===== src/rtl/mem_arb_pkg.sv =====
// Shared types and constants for the data-memory bus arbiter.
// Imported by the arbiter top and its winner-select block.
package mem_arb_pkg;

   localparam int ADDR_W_DEF = 8;
   localparam int DATA_W_DEF = 8;
   localparam int BURST_DEF  = 4;
   localparam int STREAK_W   = 4;

   localparam logic OWN_CPU = 1'b0;
   localparam logic OWN_DMA = 1'b1;

   typedef enum logic [2:0] {
      IDLE,
      RD0,
      RD1,
      WR0,
      WR1
   } arb_state_e;

endpackage


===== src/rtl/mem_arb_select.sv =====
// Fixed CPU priority with a bounded CPU streak so DMA always
// makes progress; the streak only moves when a grant is taken.
module mem_arb_select
   import mem_arb_pkg::*;
#(
   parameter int CPU_BURST_MAX = BURST_DEF
) (
   input  logic                clk,
   input  logic                reset,
   input  logic                cpu_req,
   input  logic                dma_req,
   input  logic                grant,
   output logic                winner,
   output logic [STREAK_W-1:0] streak
);

   localparam logic [STREAK_W-1:0] LIMIT =
      STREAK_W'(CPU_BURST_MAX);

   logic [STREAK_W-1:0] streak_nx;
   logic                at_limit;
   logic                both;

   assign both     = cpu_req & dma_req;
   assign at_limit = (streak >= LIMIT);

   // Pick the winner and the streak value that the grant would leave.
   always_comb begin
      winner    = OWN_CPU;
      streak_nx = streak;
      unique case (1'b1)
         (both & at_limit): begin
            winner    = OWN_DMA;
            streak_nx = '0;
         end
         (both & ~at_limit): begin
            winner    = OWN_CPU;
            streak_nx = streak + 1'b1;
         end
         (dma_req & ~cpu_req): begin
            winner    = OWN_DMA;
            streak_nx = '0;
         end
         (cpu_req & ~dma_req): begin
            winner    = OWN_CPU;
            streak_nx = '0;
         end
         default: begin
            winner    = OWN_CPU;
            streak_nx = streak;
         end
      endcase
   end

   // Commit the streak only when the parent actually grants.
   always_ff @(posedge clk or negedge reset) begin
      if (!reset) begin
         streak <= '0;
      end else if (grant) begin
         streak <= streak_nx;
      end
   end

endmodule


===== src/rtl/mem_bus_arbiter.sv =====
// Two-port front end for the single-port data memory:
// serialises CPU and DMA accesses with setup-then-pulse writes.
module mem_bus_arbiter
   import mem_arb_pkg::*;
#(
   parameter int ADDR_W        = ADDR_W_DEF,
   parameter int DATA_W        = DATA_W_DEF,
   parameter int CPU_BURST_MAX = BURST_DEF
) (
   input  logic              clk,
   input  logic              reset,
   input  logic              cpu_req,
   input  logic              cpu_we,
   input  logic [ADDR_W-1:0] cpu_addr,
   input  logic [DATA_W-1:0] cpu_wdata,
   output logic              cpu_ack,
   output logic [DATA_W-1:0] cpu_rdata,
   input  logic              dma_req,
   input  logic              dma_we,
   input  logic [ADDR_W-1:0] dma_addr,
   input  logic [DATA_W-1:0] dma_wdata,
   output logic              dma_ack,
   output logic [DATA_W-1:0] dma_rdata,
   output logic [ADDR_W-1:0] mem_addr,
   output logic [DATA_W-1:0] mem_wdata,
   output logic              mem_write,
   input  logic [DATA_W-1:0] mem_rdata,
   output logic              busy,
   output logic              owner
);

   arb_state_e state;
   arb_state_e state_nx;

   logic                grant;
   logic                winner;
   logic [STREAK_W-1:0] streak;

   logic                win_we;
   logic [ADDR_W-1:0]   win_addr;
   logic [DATA_W-1:0]   win_wdata;

   logic [ADDR_W-1:0]   addr_q;
   logic [DATA_W-1:0]   wdata_q;
   logic                owner_q;
   logic [DATA_W-1:0]   cpu_rdata_q;
   logic [DATA_W-1:0]   dma_rdata_q;
   logic                done;
   logic                rd_done;

   assign grant = (state == IDLE) & (cpu_req | dma_req);

   mem_arb_select #(
      .CPU_BURST_MAX (CPU_BURST_MAX)
   ) u_select (
      .clk     (clk),
      .reset   (reset),
      .cpu_req (cpu_req),
      .dma_req (dma_req),
      .grant   (grant),
      .winner  (winner),
      .streak  (streak)
   );

   // Route the winning requester's transaction fields.
   always_comb begin
      win_we    = cpu_we;
      win_addr  = cpu_addr;
      win_wdata = cpu_wdata;
      if (winner == OWN_DMA) begin
         win_we    = dma_we;
         win_addr  = dma_addr;
         win_wdata = dma_wdata;
      end
   end

   // State register.
   always_ff @(posedge clk or negedge reset) begin
      if (!reset) begin
         state <= IDLE;
      end else begin
         state <= state_nx;
      end
   end

   // Next state: one state per cycle, decision only in IDLE.
   always_comb begin
      state_nx = state;
      unique case (state)
         IDLE: begin
            if (grant) begin
               state_nx = win_we ? WR0 : RD0;
            end
         end
         RD0:     state_nx = RD1;
         RD1:     state_nx = IDLE;
         WR0:     state_nx = WR1;
         WR1:     state_nx = IDLE;
         default: state_nx = IDLE;
      endcase
   end

   // Latch the granted transaction; these drive the memory bus.
   always_ff @(posedge clk or negedge reset) begin
      if (!reset) begin
         addr_q  <= '0;
         wdata_q <= '0;
         owner_q <= OWN_CPU;
      end else if (grant) begin
         addr_q  <= win_addr;
         wdata_q <= win_wdata;
         owner_q <= winner;
      end
   end

   // Hold read data per requester; only the owner's copy moves.
   always_ff @(posedge clk or negedge reset) begin
      if (!reset) begin
         cpu_rdata_q <= '0;
         dma_rdata_q <= '0;
      end else if (rd_done) begin
         if (owner_q == OWN_CPU) begin
            cpu_rdata_q <= mem_rdata;
         end else begin
            dma_rdata_q <= mem_rdata;
         end
      end
   end

   // Acks, strobe and status decoded from state and owner.
   always_comb begin
      done      = (state == RD1) | (state == WR1);
      rd_done   = (state == RD1);
      mem_write = (state == WR1);
      busy      = (state != IDLE);
      cpu_ack   = done & (owner_q == OWN_CPU);
      dma_ack   = done & (owner_q == OWN_DMA);
      cpu_rdata = cpu_rdata_q;
      dma_rdata = dma_rdata_q;
      if (rd_done & (owner_q == OWN_CPU)) begin
         cpu_rdata = mem_rdata;
      end
      if (rd_done & (owner_q == OWN_DMA)) begin
         dma_rdata = mem_rdata;
      end
   end

   assign mem_addr  = addr_q;
   assign mem_wdata = wdata_q;
   assign owner     = owner_q;

endmodule


===== config.mk =====
export PLATFORM = ihp-sg13g2
export DESIGN_NAME = mem_bus_arbiter
export DESIGN_NICKNAME = d
export VERILOG_FILES = /design/src/rtl/mem_arb_pkg.sv /design/src/rtl/mem_arb_select.sv /design/src/rtl/mem_bus_arbiter.sv
export SDC_FILE = /design/constraint.sdc
export NUM_CORES = 1
export LEC_CHECK = 0
export ABC_AREA = 1
export BUFFER_PORTS_ARGS = -buffer_cell sg13g2_buf_2
export CAP_MARGIN = 20
export CORE_MARGIN = 20
export CORE_UTILIZATION = 47
export CTS_CLUSTER_SIZE = 7
export DETAILED_ROUTE_END_ITERATION = 6
export PLACE_DENSITY = 0.81
export SYNTH_ARGS = -nofsm -noshare
export SYNTH_HDL_FRONTEND = slang
export SYNTH_HIERARCHICAL = 1
export SYNTH_SLANG_ARGS = --single-unit
export TNS_END_PERCENT = 10

===== constraint.sdc =====
create_clock -name clk -period 1.05 [get_ports clk]
set_input_delay 0.2625 -clock clk [delete_from_list [all_inputs] [get_ports clk]]
set_output_delay 0.2625 -clock clk [all_outputs]
set_load 0.01 [all_outputs]

Yosys cells after proc, flatten, opt, wreduce, memory -nomap -nowiden:

Cells that the tools add are included.

* bits in registers: 40
* output and inout port bits: 37
* bits of input ports: 46
* word-level logic and storage cells: 48

* mux-type cells: 10
* magnitude comparators: 1
* bitwise logic cells: 16
* reduce and logical (&&, ||, !) cells: 8
* equal/unequal tests: 5
* add/subtract/negate cells: 1

Operators by type and width (number)
* two-way mux 8 bit: 4
* bitwise AND 1 bit: 10
* one-hot mux 3 bit (3 select lines): 1
* one-hot mux 4 bit (2 select lines): 1
* == test 3 x 2 -> 1 bit, second input constant: 2
* AND reduction 2 bit: 3
* adder 4 x 1 -> 4 bit, second input constant: 1
* greater-or-equal comparator 4 x 3 -> 1 bit, second input constant: 1
* inverter 1 bit: 4
* == test 3 x 1 -> 1 bit, second input constant: 1
* == test 3 bit, second input constant: 1
* zero test 3 bit: 1
* two-way mux 3 bit: 1
* nonzero test 3 bit: 1
* OR reduction 3 bit: 1
* two-way mux 1 bit: 2
* two-way mux 2 bit: 1
* != test 2 bit, second input constant: 1
* OR 1 bit: 2
* nonzero test 2 bit: 1
* OR reduction 2 bit: 1

Depth between registers and ports, before layout:

Gate-level depths: netlist of run 1.

* depth in word-level cells: 8
* gate-level depth with buffers: 8
* gate-level depth less buffers: 7

By module:

The synthesis of run 1 kept the hierarchy.

Modules (own cells, without submodules)
* mem_bus_arbiter: instances 1, cells an instance 217, area an instance 3177.0 sq um, seq. area each 1763.6 sq um
* mem_arb_select: instances 1, cells an instance 25, area an instance 315.7 sq um, seq. area each 147.0 sq um

Worst setup path before layout of run 1:

Ideal clock, no wire load.

* path type: register to output
* start point: register state[1]
* end point: output cpu_rdata[0]
* arrival time: 0.762 ns
* slack: 0.025 ns
* buffers on the path: 1
* data required time: 0.787 ns
* cell stages (with the launch flop): 6
* path through: dfrbpq_1 -> inv_4 -> nor3_2 -> buf_8 -> nand3_1 -> nand2_1

* word-level cells in the longest chain between the ends: 3

Ends and longest elaborated chain
* start: declaration: RTL line mem_bus_arbiter.sv:32 `arb_state_e state;`
* start signal: assignment: RTL line mem_bus_arbiter.sv:82 `state <= state_nx;`
* == test 3 x 2 -> 1 bit: RTL line mem_bus_arbiter.sv:133 `rd_done = (state == RD1);`
* bitwise AND 1 bit: RTL line mem_bus_arbiter.sv:140 `if (rd_done & (owner_q == OWN_CPU)) begin`
* two-way mux 8 bit: RTL line mem_bus_arbiter.sv:140
* end: declaration: RTL line mem_bus_arbiter.sv:17 `output logic [DATA_W-1:0] cpu_rdata,`

Every way passes these cells.

Final worst setup path of run 1:

* start point: register state[1]
* end point: output cpu_rdata[5]

The elaborated chain is that of the path after synthesis.

==> results of run 1 <==
## worst min-delay path by stage
stage                                              start                              to  slack (ns)  cells past startpoint
final                                       mem_rdata[2]      cpu_rdata_q[2]$_DFFE_PN0P_        0.24                      3
after floorplan           u_select/streak[2]$_DFFE_PN0P_  u_select/streak[2]$_DFFE_PN0P_        0.27                      2
after global placement           mem_addr[1]$_DFFE_PN0P_         mem_addr[1]$_DFFE_PN0P_        0.27                      2
after global routing                        mem_rdata[6]      cpu_rdata_q[6]$_DFFE_PN0P_        0.24                      3
after CTS                                   mem_rdata[2]      cpu_rdata_q[2]$_DFFE_PN0P_        0.23                      3
after detailed placement         mem_addr[7]$_DFFE_PN0P_         mem_addr[7]$_DFFE_PN0P_        0.28                      2
## flip-flops by register name (all words and copies together), names as in the netlist
register and cells:
dma_rdata_q 8, mem_addr 8, mem_wdata 8, u_select/streak 3, state 3, cpu_rdata_q 8
owner 1
## layer usage
layer | vias to the layer above | global-route usage, %
Metal5 | - | 0
Metal4 | 0 | 0
Metal3 | 16 | 12.4
Metal2 | 786 | 15.4
Metal1 | 1024 | -
## report_power, final
part | switching (mW) | internal, mW
logic | 1.21 | 1.09
clock network | 0.310 | 0.316
registers | 0.185 | 2.96
total | 1.70 | 4.36
## stage by stage
step / util (%) / area [sq um]
after floorplan: - / 3480
after global placement: 62.5 / 4440
after detailed placement: 62.5 / 4440
after CTS: 65.4 / 4650
after global routing: 67.3 / 4780
final: 67.3 / 4780
## cells in the final DEF, fill, tap and decap left out, drive strengths merged
cell	count
o21ai	19
nor2	13
xnor2	1
nand2	114
nand3	18
dfrbpq	39
buf	133
inv	25
a21oi	1
nor3	2
## final cells by class
class / count / area [sq um]
fill: 356 / 2320
sequential: 39 / 1910
multi-input combinational: 168 / 1390
timing repair buffer: 124 / 1200
inverter: 24 / 138
clock buffer: 9 / 131
clock inverter: 1 / 5.44
## worst max-delay path: cells and delay by family (launching register included)
family	cells	cell delay (ns)
buffers and inverters	3	0.25
flip-flops	1	0.20
AND/OR/NAND/NOR	4	0.33
## repair_timing
action	CTS	global route
setup buffers	4	2
endpoints found under the setup margin	20	39
pin swaps	3	0
cloned	0	0
endpoints found under the hold margin	0	0
resized for setup	13	19
==> flow_metrics.env, run 1 <==
export IMPL_top_layer="Metal4"
export IMPL_tightestPinTransition_ns=0.218
export IMPL_slowest_stage="dfrbpq_2"
export IMPL_violations="negative setup slack"
export IMPL_place_ws_ns=-0.00892
export IMPL_clock_latency_ns=0.22
export IMPL_diodes=0
export IMPL_synth_avg_cell_area_sq_um=14.5
export IMPL_r2r_slack_ns=0.01
export IMPL_drtIter0Drc=38
export IMPL_dp_cells=349
export IMPL_cts_root_buffer="buf_4"
export IMPL_synth_nets=286
export IMPL_cp_max_fo=8
export IMPL_fin_cells=365
export IMPL_leakage_nw=178
export IMPL_maxCapViolCount=0
export IMPL_die_w_um=126
export IMPL_wirelength_mm=7.53
export IMPL_vdd_drop_max_mv=6.63
export IMPL_cp_start_kind="register"
export IMPL_drive_above_1_share_pct=37.8
export IMPL_finalSetupTns_ns=-3.29
export IMPL_total_power_mw=6.07
export IMPL_grt_pass1_vias=1930
export IMPL_critPathRequiredTime_ns=0.79
export IMPL_r2r_end="u_select/streak[0]$_DFFE_PN0P_"
export IMPL_cp_arrival_ns=0.98
export IMPL_drt_metal2_wl_mm=3.69
export IMPL_h_tree_depth=3
export IMPL_tapcell_inserted=0
export IMPL_endpoint_kind="output pin"
export IMPL_wl_metal4_um=76
export IMPL_vias=1826
export IMPL_cts_buffers=9
export IMPL_finalCriticalPeriod_ns=1.25
export IMPL_drt_pass1_iter_count=4
export IMPL_cts_sinks=39
export IMPL_fp_dieH_um=126
export IMPL_io_pins=83
export IMPL_skew_ns=0.00570
export IMPL_drv_fanout=0
export IMPL_path_clk_slew_ns=0.04
export IMPL_hold_path_class="in2reg"
export IMPL_slew_violations=0
export IMPL_yosysWarningCount=4
export IMPL_startpoint="state[1]$_DFFE_PN0P_"
export IMPL_wl_per_cell_um=20.6
export IMPL_rows=22
export IMPL_worstSetupPathType="reg2out"
export IMPL_fmax_mhz=803
export IMPL_power_density_nw_per_um2=1270
export IMPL_gp_congestion=0.583
export IMPL_path_cells="inv_4 -> nor3_2 -> buf_2 -> nand2_2 -> nand2_1 -> nand2_1 -> buf_2"
export IMPL_ant_nets=0
export IMPL_r2r_start="state[1]$_DFFE_PN0P_"
export IMPL_port_buffers=82
export IMPL_area_growth_synth_to_final_pct=37.5
export IMPL_setup_viol=20
export IMPL_grt_ovfl_total=0
export IMPL_clockBufferDepth=2
export IMPL_grt_max_degree=9
export IMPL_tritoncts="built"
export IMPL_crit_path_max_incr_delay_ns=0.20
export IMPL_grt_pass1_wl_mm=11.8
export IMPL_crit_end="cpu_rdata[5]"
export IMPL_viasPerCell=5.00
export IMPL_nNetsFinal=412
export IMPL_dieArea_sq_um=15900
export IMPL_syn_instance_count=240
export IMPL_place_hpwl_mm=6.29
export IMPL_route_detailed_drc=0
export IMPL_netlist_area_sq_um=3480
export IMPL_grt_antenna_before_repair=0
export IMPL_postCtsHoldBufs=0
export IMPL_holdWs_ns=0.243
export IMPL_status="finished, violations left"
export IMPL_start_util_pct=49.0
export IMPL_period_share_pct=119
export IMPL_core_sq_um=7110
export IMPL_max_slew_margin_pct=91.3
export IMPL_grt_usage_pct=6.87
export IMPL_hold_violations=0
export IMPL_setup_ws_ns=-0.195
export IMPL_reg2reg_depth=9
export IMPL_wl_metal3_mm=3.76
export IMPL_rsz0062_at_grt="yes"
Note: power is estimated with default switching activity, not from simulation.
==> run 2: changes to the inputs <==
CORE_UTILIZATION = 45   (was 47)
clock period = 1.04 ns   (was 1.05 ns; I/O delays follow)
==> run 2 against run 1 <==
The run still ends with negative setup slack unresolved. Worst setup slack worse by 0.023 ns. Cell count down 1.9%. Clock-buffer cell count unchanged. Sequential share of layout area down 0.43 points. Global-route usage about the same. Sequential power up 2%. Hold slack worse by 0.014 ns. Core utilization down 0.83 points. Via count down 2.7%. Die area up 3.0%. Clock skew down 0.0014 ns. Largest cell class unchanged. Largest power group unchanged. Highest routed layer unchanged.
==> flow_metrics.env, run 2 (synthesis results as in run 1) <==
export IMPL_fin_cells=358
export IMPL_hold_path_class="in2reg"
export IMPL_p_sw_mw=1.78
export IMPL_cp_arrival_ns=1.00
export IMPL_crit_path_max_incr_delay_ns=0.20
export IMPL_postCtsHoldBufs=0
export IMPL_top_usage_layer="Metal2"
export IMPL_seqPwrFrac_pct=51.0
export IMPL_worstSetupPathType="reg2out"
export IMPL_metal2_usage_pct=17.2
export IMPL_fmax_mhz=795
export IMPL_place_ws_ns=-0.0680
export IMPL_use_metal3_pct=11.0
export IMPL_diodes=0
export IMPL_reg2reg_depth=6
export IMPL_cts_root_buffer="buf_4"
export IMPL_placed_area_sq_um=4460
export IMPL_cpMostUsedCell="nand2_2"
export IMPL_r2r_end="mem_wdata[5]$_DFFE_PN0P_"
export IMPL_nNetsFinal=405
export IMPL_tapcell_inserted=0
export IMPL_vias=1776
export IMPL_power_density_nw_per_um2=1300
export IMPL_grt_pass1_vias=1911
export IMPL_wirelength_mm=7.93
export IMPL_violations="negative setup slack"
export IMPL_rows=22
export IMPL_h_tree_depth=3
export IMPL_ant_nets=0
export IMPL_io_pins=83
export IMPL_internal_power_mw=4.48
export IMPL_dieArea_sq_um=16400
export IMPL_viasPerCell=4.96
export IMPL_use_metal4_pct=0.175
export IMPL_holdWs_ns=0.229
export IMPL_slew_violations=0
export IMPL_area_growth_synth_to_final_pct=38.9
export IMPL_drv_fanout=0
export IMPL_r2r_slack_ns=0.10
export IMPL_max_slew_margin_pct=91.2
export IMPL_port_buffers=82
export IMPL_hold_violations=0
export IMPL_drive_above_1_share_pct=41.3
export IMPL_final_cell_mix="buf_2 (85), nand2_1 (80), dfrbpq_1 (38)"
export IMPL_grt_usage_pct=6.90
export IMPL_regArea_sq_um=1910
export IMPL_drt_pass1_iter_count=4
export IMPL_setup_ws_ns=-0.218
export IMPL_startpoint="state[1]$_DFFE_PN0P_"
export IMPL_critPathRequiredTime_ns=0.78
export IMPL_tritoncts="built"
export IMPL_tightestPinTransition_ns=0.222
export IMPL_clkPwrFrac_pct=10.1
export IMPL_cp_max_fo=8
export IMPL_grt_max_degree=9
export IMPL_finalCriticalPeriod_ns=1.26
export IMPL_finalSetupTns_ns=-3.60
export IMPL_skew_ns=0.00425
export IMPL_rsz0062_at_grt="yes"
export IMPL_period_share_pct=121
export IMPL_cts_sinks=39
export IMPL_endpoint_kind="output pin"
export IMPL_setup_viol=19
export IMPL_comb_power_share_pct=38.9
export IMPL_grt_antenna_before_repair=0
export IMPL_grt_pass1_wl_mm=12.0
export IMPL_drtIter0Drc=76
export IMPL_n_fill_cell=378
export IMPL_vdd_drop_max_mv=22.6
export IMPL_status="finished, violations left"
export IMPL_r2r_start="state[1]$_DFFE_PN0P_"
export IMPL_path_cells="inv_4 -> nor3_2 -> buf_8 -> nand2_2 -> buf_8 -> nand2_2 -> nand2_2 -> buf_2"
export IMPL_clockBufferDepth=2
export IMPL_leakage_nw=186
export IMPL_slowest_stage="dfrbpq_2"
export IMPL_core_sq_um=7260
export IMPL_grt_ovfl_total=0
export IMPL_final_common_cell="buf_2"
export IMPL_cp_start_kind="register"
export IMPL_cts_buffers=9
export IMPL_start_util_pct=47.9
export IMPL_fp_dieH_um=128
export IMPL_wl_per_cell_um=22.1
export IMPL_crit_end="dma_rdata[7]"
export IMPL_maxCapViolCount=0
export IMPL_gp_congestion=0.570
export IMPL_dp_cells=344
export IMPL_multi_input_area_sq_um=1440
export IMPL_path_clk_slew_ns=0.04
export IMPL_postLayoutCellArea_sq_um=4830
export IMPL_place_hpwl_mm=6.62
export IMPL_die_w_um=128
export IMPL_swShare_pct=28.5
export IMPL_route_detailed_drc=0
export IMPL_clock_latency_ns=0.22
[run 2: worst max-delay path: cells and delay by family, from the launching register on]
family / cells / cell delay [ns]
flops: 1 / 0.20
simple gates: 4 / 0.25
buf+inv: 4 / 0.33
[run 2: final cells by class]
class / count / share of cell area (%)
repair buffers: 117 / 24.8
clock inverters: 1 / 0.113
clock buffers: 9 / 2.70
inverters: 24 / 2.89
multi-input cells: 168 / 29.9
flip-flops and latches: 39 / 39.6
[run 2: what timing repair did]
| action | 4_1_cts | 5_1_grt |
|---|---|---|
| pin swaps | 4 | 4 |
| resized for setup | 12 | 26 |
| setup buffers | 1 | 3 |
| gates cloned | 0 | 0 |
| endpoints found under the setup margin | 20 | 22 |
[run 2: power groups by stage]
stage / clock [mW] / combinational [mW] / sequential (mW)
CTS: 0.650 / 2.25 / 3.17
global route: 0.708 / 2.71 / 3.23
floorplan: 0 / 0.989 / 3.22
detailed placement: 0 / 2.15 / 3.19
finish: 0.631 / 2.44 / 3.19
global placement: 0 / 2.08 / 3.17
[run 2: routing by layer]
| metal | up-vias | wire (um) | part of all wire [%] |
|---|---|---|---|
| Metal3 | 20 | 3480 | 44 |
| Metal1 | 1007 | - | - |
| Metal5 | - | 0 | 0 |
| Metal2 | 749 | 4290 | 54 |
| Metal4 | 0 | 153 | 1.9 |
[run 2: how the worst min path moves through the flow]
stage,cells past startpoint,from,end
after detailed placement,2,mem_addr[2]$_DFFE_PN0P_,mem_addr[2]$_DFFE_PN0P_
after global placement,2,mem_wdata[6]$_DFFE_PN0P_,mem_wdata[6]$_DFFE_PN0P_
after floorplan,2,u_select/streak[2]$_DFFE_PN0P_,u_select/streak[2]$_DFFE_PN0P_
after global routing,3,mem_rdata[5],dma_rdata_q[5]$_DFFE_PN0P_
after CTS,3,mem_rdata[7],cpu_rdata_q[7]$_DFFE_PN0P_
final,3,mem_rdata[5],cpu_rdata_q[5]$_DFFE_PN0P_
[run 2: through the flow]
step | total power, mW | utilization, %
floorplan | 4.21 | -
global placement | 5.25 | 61.4
detailed placement | 5.34 | 61.4
CTS | 6.07 | 64.2
global route | 6.65 | 66.5
finish | 6.26 | 66.5
==> run 3: changes to the inputs <==
clock period = 1.12 ns   (was 1.04 ns; I/O delays follow)
==> run 3 against run 2 <==
The run still ends with negative setup slack unresolved. Via count increased by 3.9%. Clock-buffer cell count is the same. Clock power shrank 7.4%. Critical endpoint is now dma_rdata[1]. Largest cell class unchanged. Largest power group unchanged.
==> flow_metrics.env, run 3 (synthesis results as in run 1) <==
export IMPL_drive_above_1_share_pct=37.2
export IMPL_grt_usage_pct=6.94
export IMPL_cts_buffers=9
export IMPL_internal_power_mw=3.97
export IMPL_slew_violations=0
export IMPL_setup_ws_ns=-0.198
export IMPL_io_pins=83
export IMPL_final_cell_mix="nand2_1 (97), buf_2 (93), dfrbpq_1 (38)"
export IMPL_final_util_pct=64.2
export IMPL_finalCriticalPeriod_ns=1.32
export IMPL_tapcell_inserted=0
export IMPL_grt_max_degree=9
export IMPL_cp_start_kind="register"
export IMPL_violations="negative setup slack"
export IMPL_seqPwrFrac_pct=52.9
export IMPL_start_util_pct=47.9
export IMPL_hold_path_class="in2reg"
export IMPL_vdd_drop_max_mv=6.68
export IMPL_final_common_cell="nand2_1"
export IMPL_leakage_nw=192
export IMPL_hp_start="mem_rdata[1]"
export IMPL_wl_metal3_mm=3.57
export IMPL_power_density_nw_per_um2=1200
export IMPL_tritoncts="built"
export IMPL_cpMostUsedCell="nand2_2"
export IMPL_wl_metal4_um=185
export IMPL_clkPwrFrac_pct=10.5
export IMPL_nNetsFinal=402
export IMPL_clock_latency_ns=0.22
export IMPL_startpoint="state[1]$_DFFE_PN0P_"
export IMPL_worstSetupPathType="reg2out"
export IMPL_crit_path_max_incr_delay_ns=0.20
export IMPL_wl_per_cell_um=22.5
export IMPL_placed_area_sq_um=4410
export IMPL_drt_pass1_iter_count=4
export IMPL_postLayoutCellArea_sq_um=4660
export IMPL_cp_arrival_ns=1.04
export IMPL_core_sq_um=7260
export IMPL_path_clk_slew_ns=0.04
export IMPL_slowest_stage="dfrbpq_2"
export IMPL_route_detailed_drc=0
export IMPL_dieArea_sq_um=16400
export IMPL_fin_cells=355
export IMPL_drtIter0Drc=72
export IMPL_holdWs_ns=0.268
export IMPL_drt_metal2_wl_mm=4.23
export IMPL_cp_top_family="simple AND/OR/NAND/NOR gates"
export IMPL_grt_ovfl_total=0
export IMPL_cp_num_cells=7
export IMPL_fp_dieH_um=128
export IMPL_ant_nets=0
export IMPL_grt_pass1_vias=1928
export IMPL_port_buffers=82
export IMPL_period_share_pct=118
export IMPL_status="finished, violations left"
export IMPL_postCtsHoldBufs=0
export IMPL_cts_root_buffer="buf_4"
export IMPL_h_tree_depth=3
export IMPL_drv_fanout=0
export IMPL_place_ws_ns=0.0193
export IMPL_finalSetupTns_ns=-3.12
export IMPL_swShare_pct=28.8
export IMPL_reg2reg_depth=8
export IMPL_viasPerCell=5.20
export IMPL_comb_power_share_pct=36.6
export IMPL_gp_congestion=0.564
export IMPL_critPathRequiredTime_ns=0.84
export IMPL_grt_pass1_wl_mm=12.3
export IMPL_p_sw_mw=1.61
export IMPL_cts_sinks=39
export IMPL_clockBufferDepth=2
export IMPL_max_slew_margin_pct=91.5
export IMPL_path_buf_inv=3
export IMPL_cp_max_fo=8
export IMPL_rows=22
export IMPL_grt_antenna_before_repair=0
export IMPL_setup_viol=18
export IMPL_skew_ns=0.00423
export IMPL_rsz0062_at_grt="yes"
export IMPL_r2r_start="state[1]$_DFFE_PN0P_"
export IMPL_wirelength_mm=7.99
export IMPL_area_growth_synth_to_final_pct=34.1
export IMPL_hold_violations=0
export IMPL_diodes=0
export IMPL_total_power_mw=5.58
export IMPL_min_path_cells=3
export IMPL_die_w_um=128
export IMPL_vias=1846
export IMPL_tightestPinTransition_ns=0.212
export IMPL_place_hpwl_mm=6.62
export IMPL_path_cells="inv_4 -> nor3_2 -> buf_8 -> nand2_2 -> nand2_2 -> nand2_2 -> buf_8"
export IMPL_dp_cells=340
export IMPL_fmax_mhz=759
export IMPL_maxCapViolCount=0
export IMPL_endpoint_kind="output pin"
## run 3: cell types whose count changed in the layout (fill, tap and decap cells not counted), sizes merged
cell | before | now
buf | 126 | 123
## run 3: timing repair
action	CTS	global route
endpoints found under the setup margin	18	30
cloned	0	0
pin swaps	4	3
gates resized for setup	13	8
setup buffers	3	2
## run 3: routing by layer
layer / GRT usage [%] / part of all wire (%) / up-vias
Metal2: 17.3 / 53 / 804
Metal5: 0 / 0 / -
Metal4: 0 / 2.3 / 0
Metal1: - / - / 1006
Metal3: 11.2 / 45 / 36
## run 3: power groups by stage
| stage | combinational (mW) | sequential [mW] | clock [mW] |
|---|---|---|---|
| 2_1_floorplan | 0.918 | 2.99 | 0 |
| 3_3_place_gp | 1.86 | 2.95 | 0 |
| 3_5_place_dp | 1.93 | 2.97 | 0 |
| 4_1_cts | 2.01 | 2.96 | 0.596 |
| 5_1_grt | 2.28 | 3.00 | 0.649 |
| 6_report | 2.04 | 2.95 | 0.584 |
## run 3: cell type report
class                           count  area [sq um]
Multi-Input combinational cell    168          1380
Sequential cell                    39          1910
Fill cell                         396          2600
Inverter                           24           138
Timing Repair Buffer              114          1100
Clock buffer                        9           131
Clock inverter                      1          5.44
## run 3: path summary, 6_finish.rpt
| path | endpoint | slack, ns |
|---|---|---|
| worst max-delay path | dma_rdata[1] | -0.20 |
| min in group asynchronous | mem_addr[0]$_DFFE_PN0P_ | 0.32 |
| worst max register to register | u_select/streak[1]$_DFFE_PN0P_ | 0.08 |
| worst min register to register | mem_addr[4]$_DFFE_PN0P_ | 0.29 |
| max in group asynchronous | mem_wdata[7]$_DFFE_PN0P_ | 0.50 |
| worst min-delay path | cpu_rdata_q[1]$_DFFE_PN0P_ | 0.27 |
## run 3: worst min-delay path, delay by kind of cell
family	cells	cell delay, ns
simple gates	2	0.10
buf+inv	1	0.07
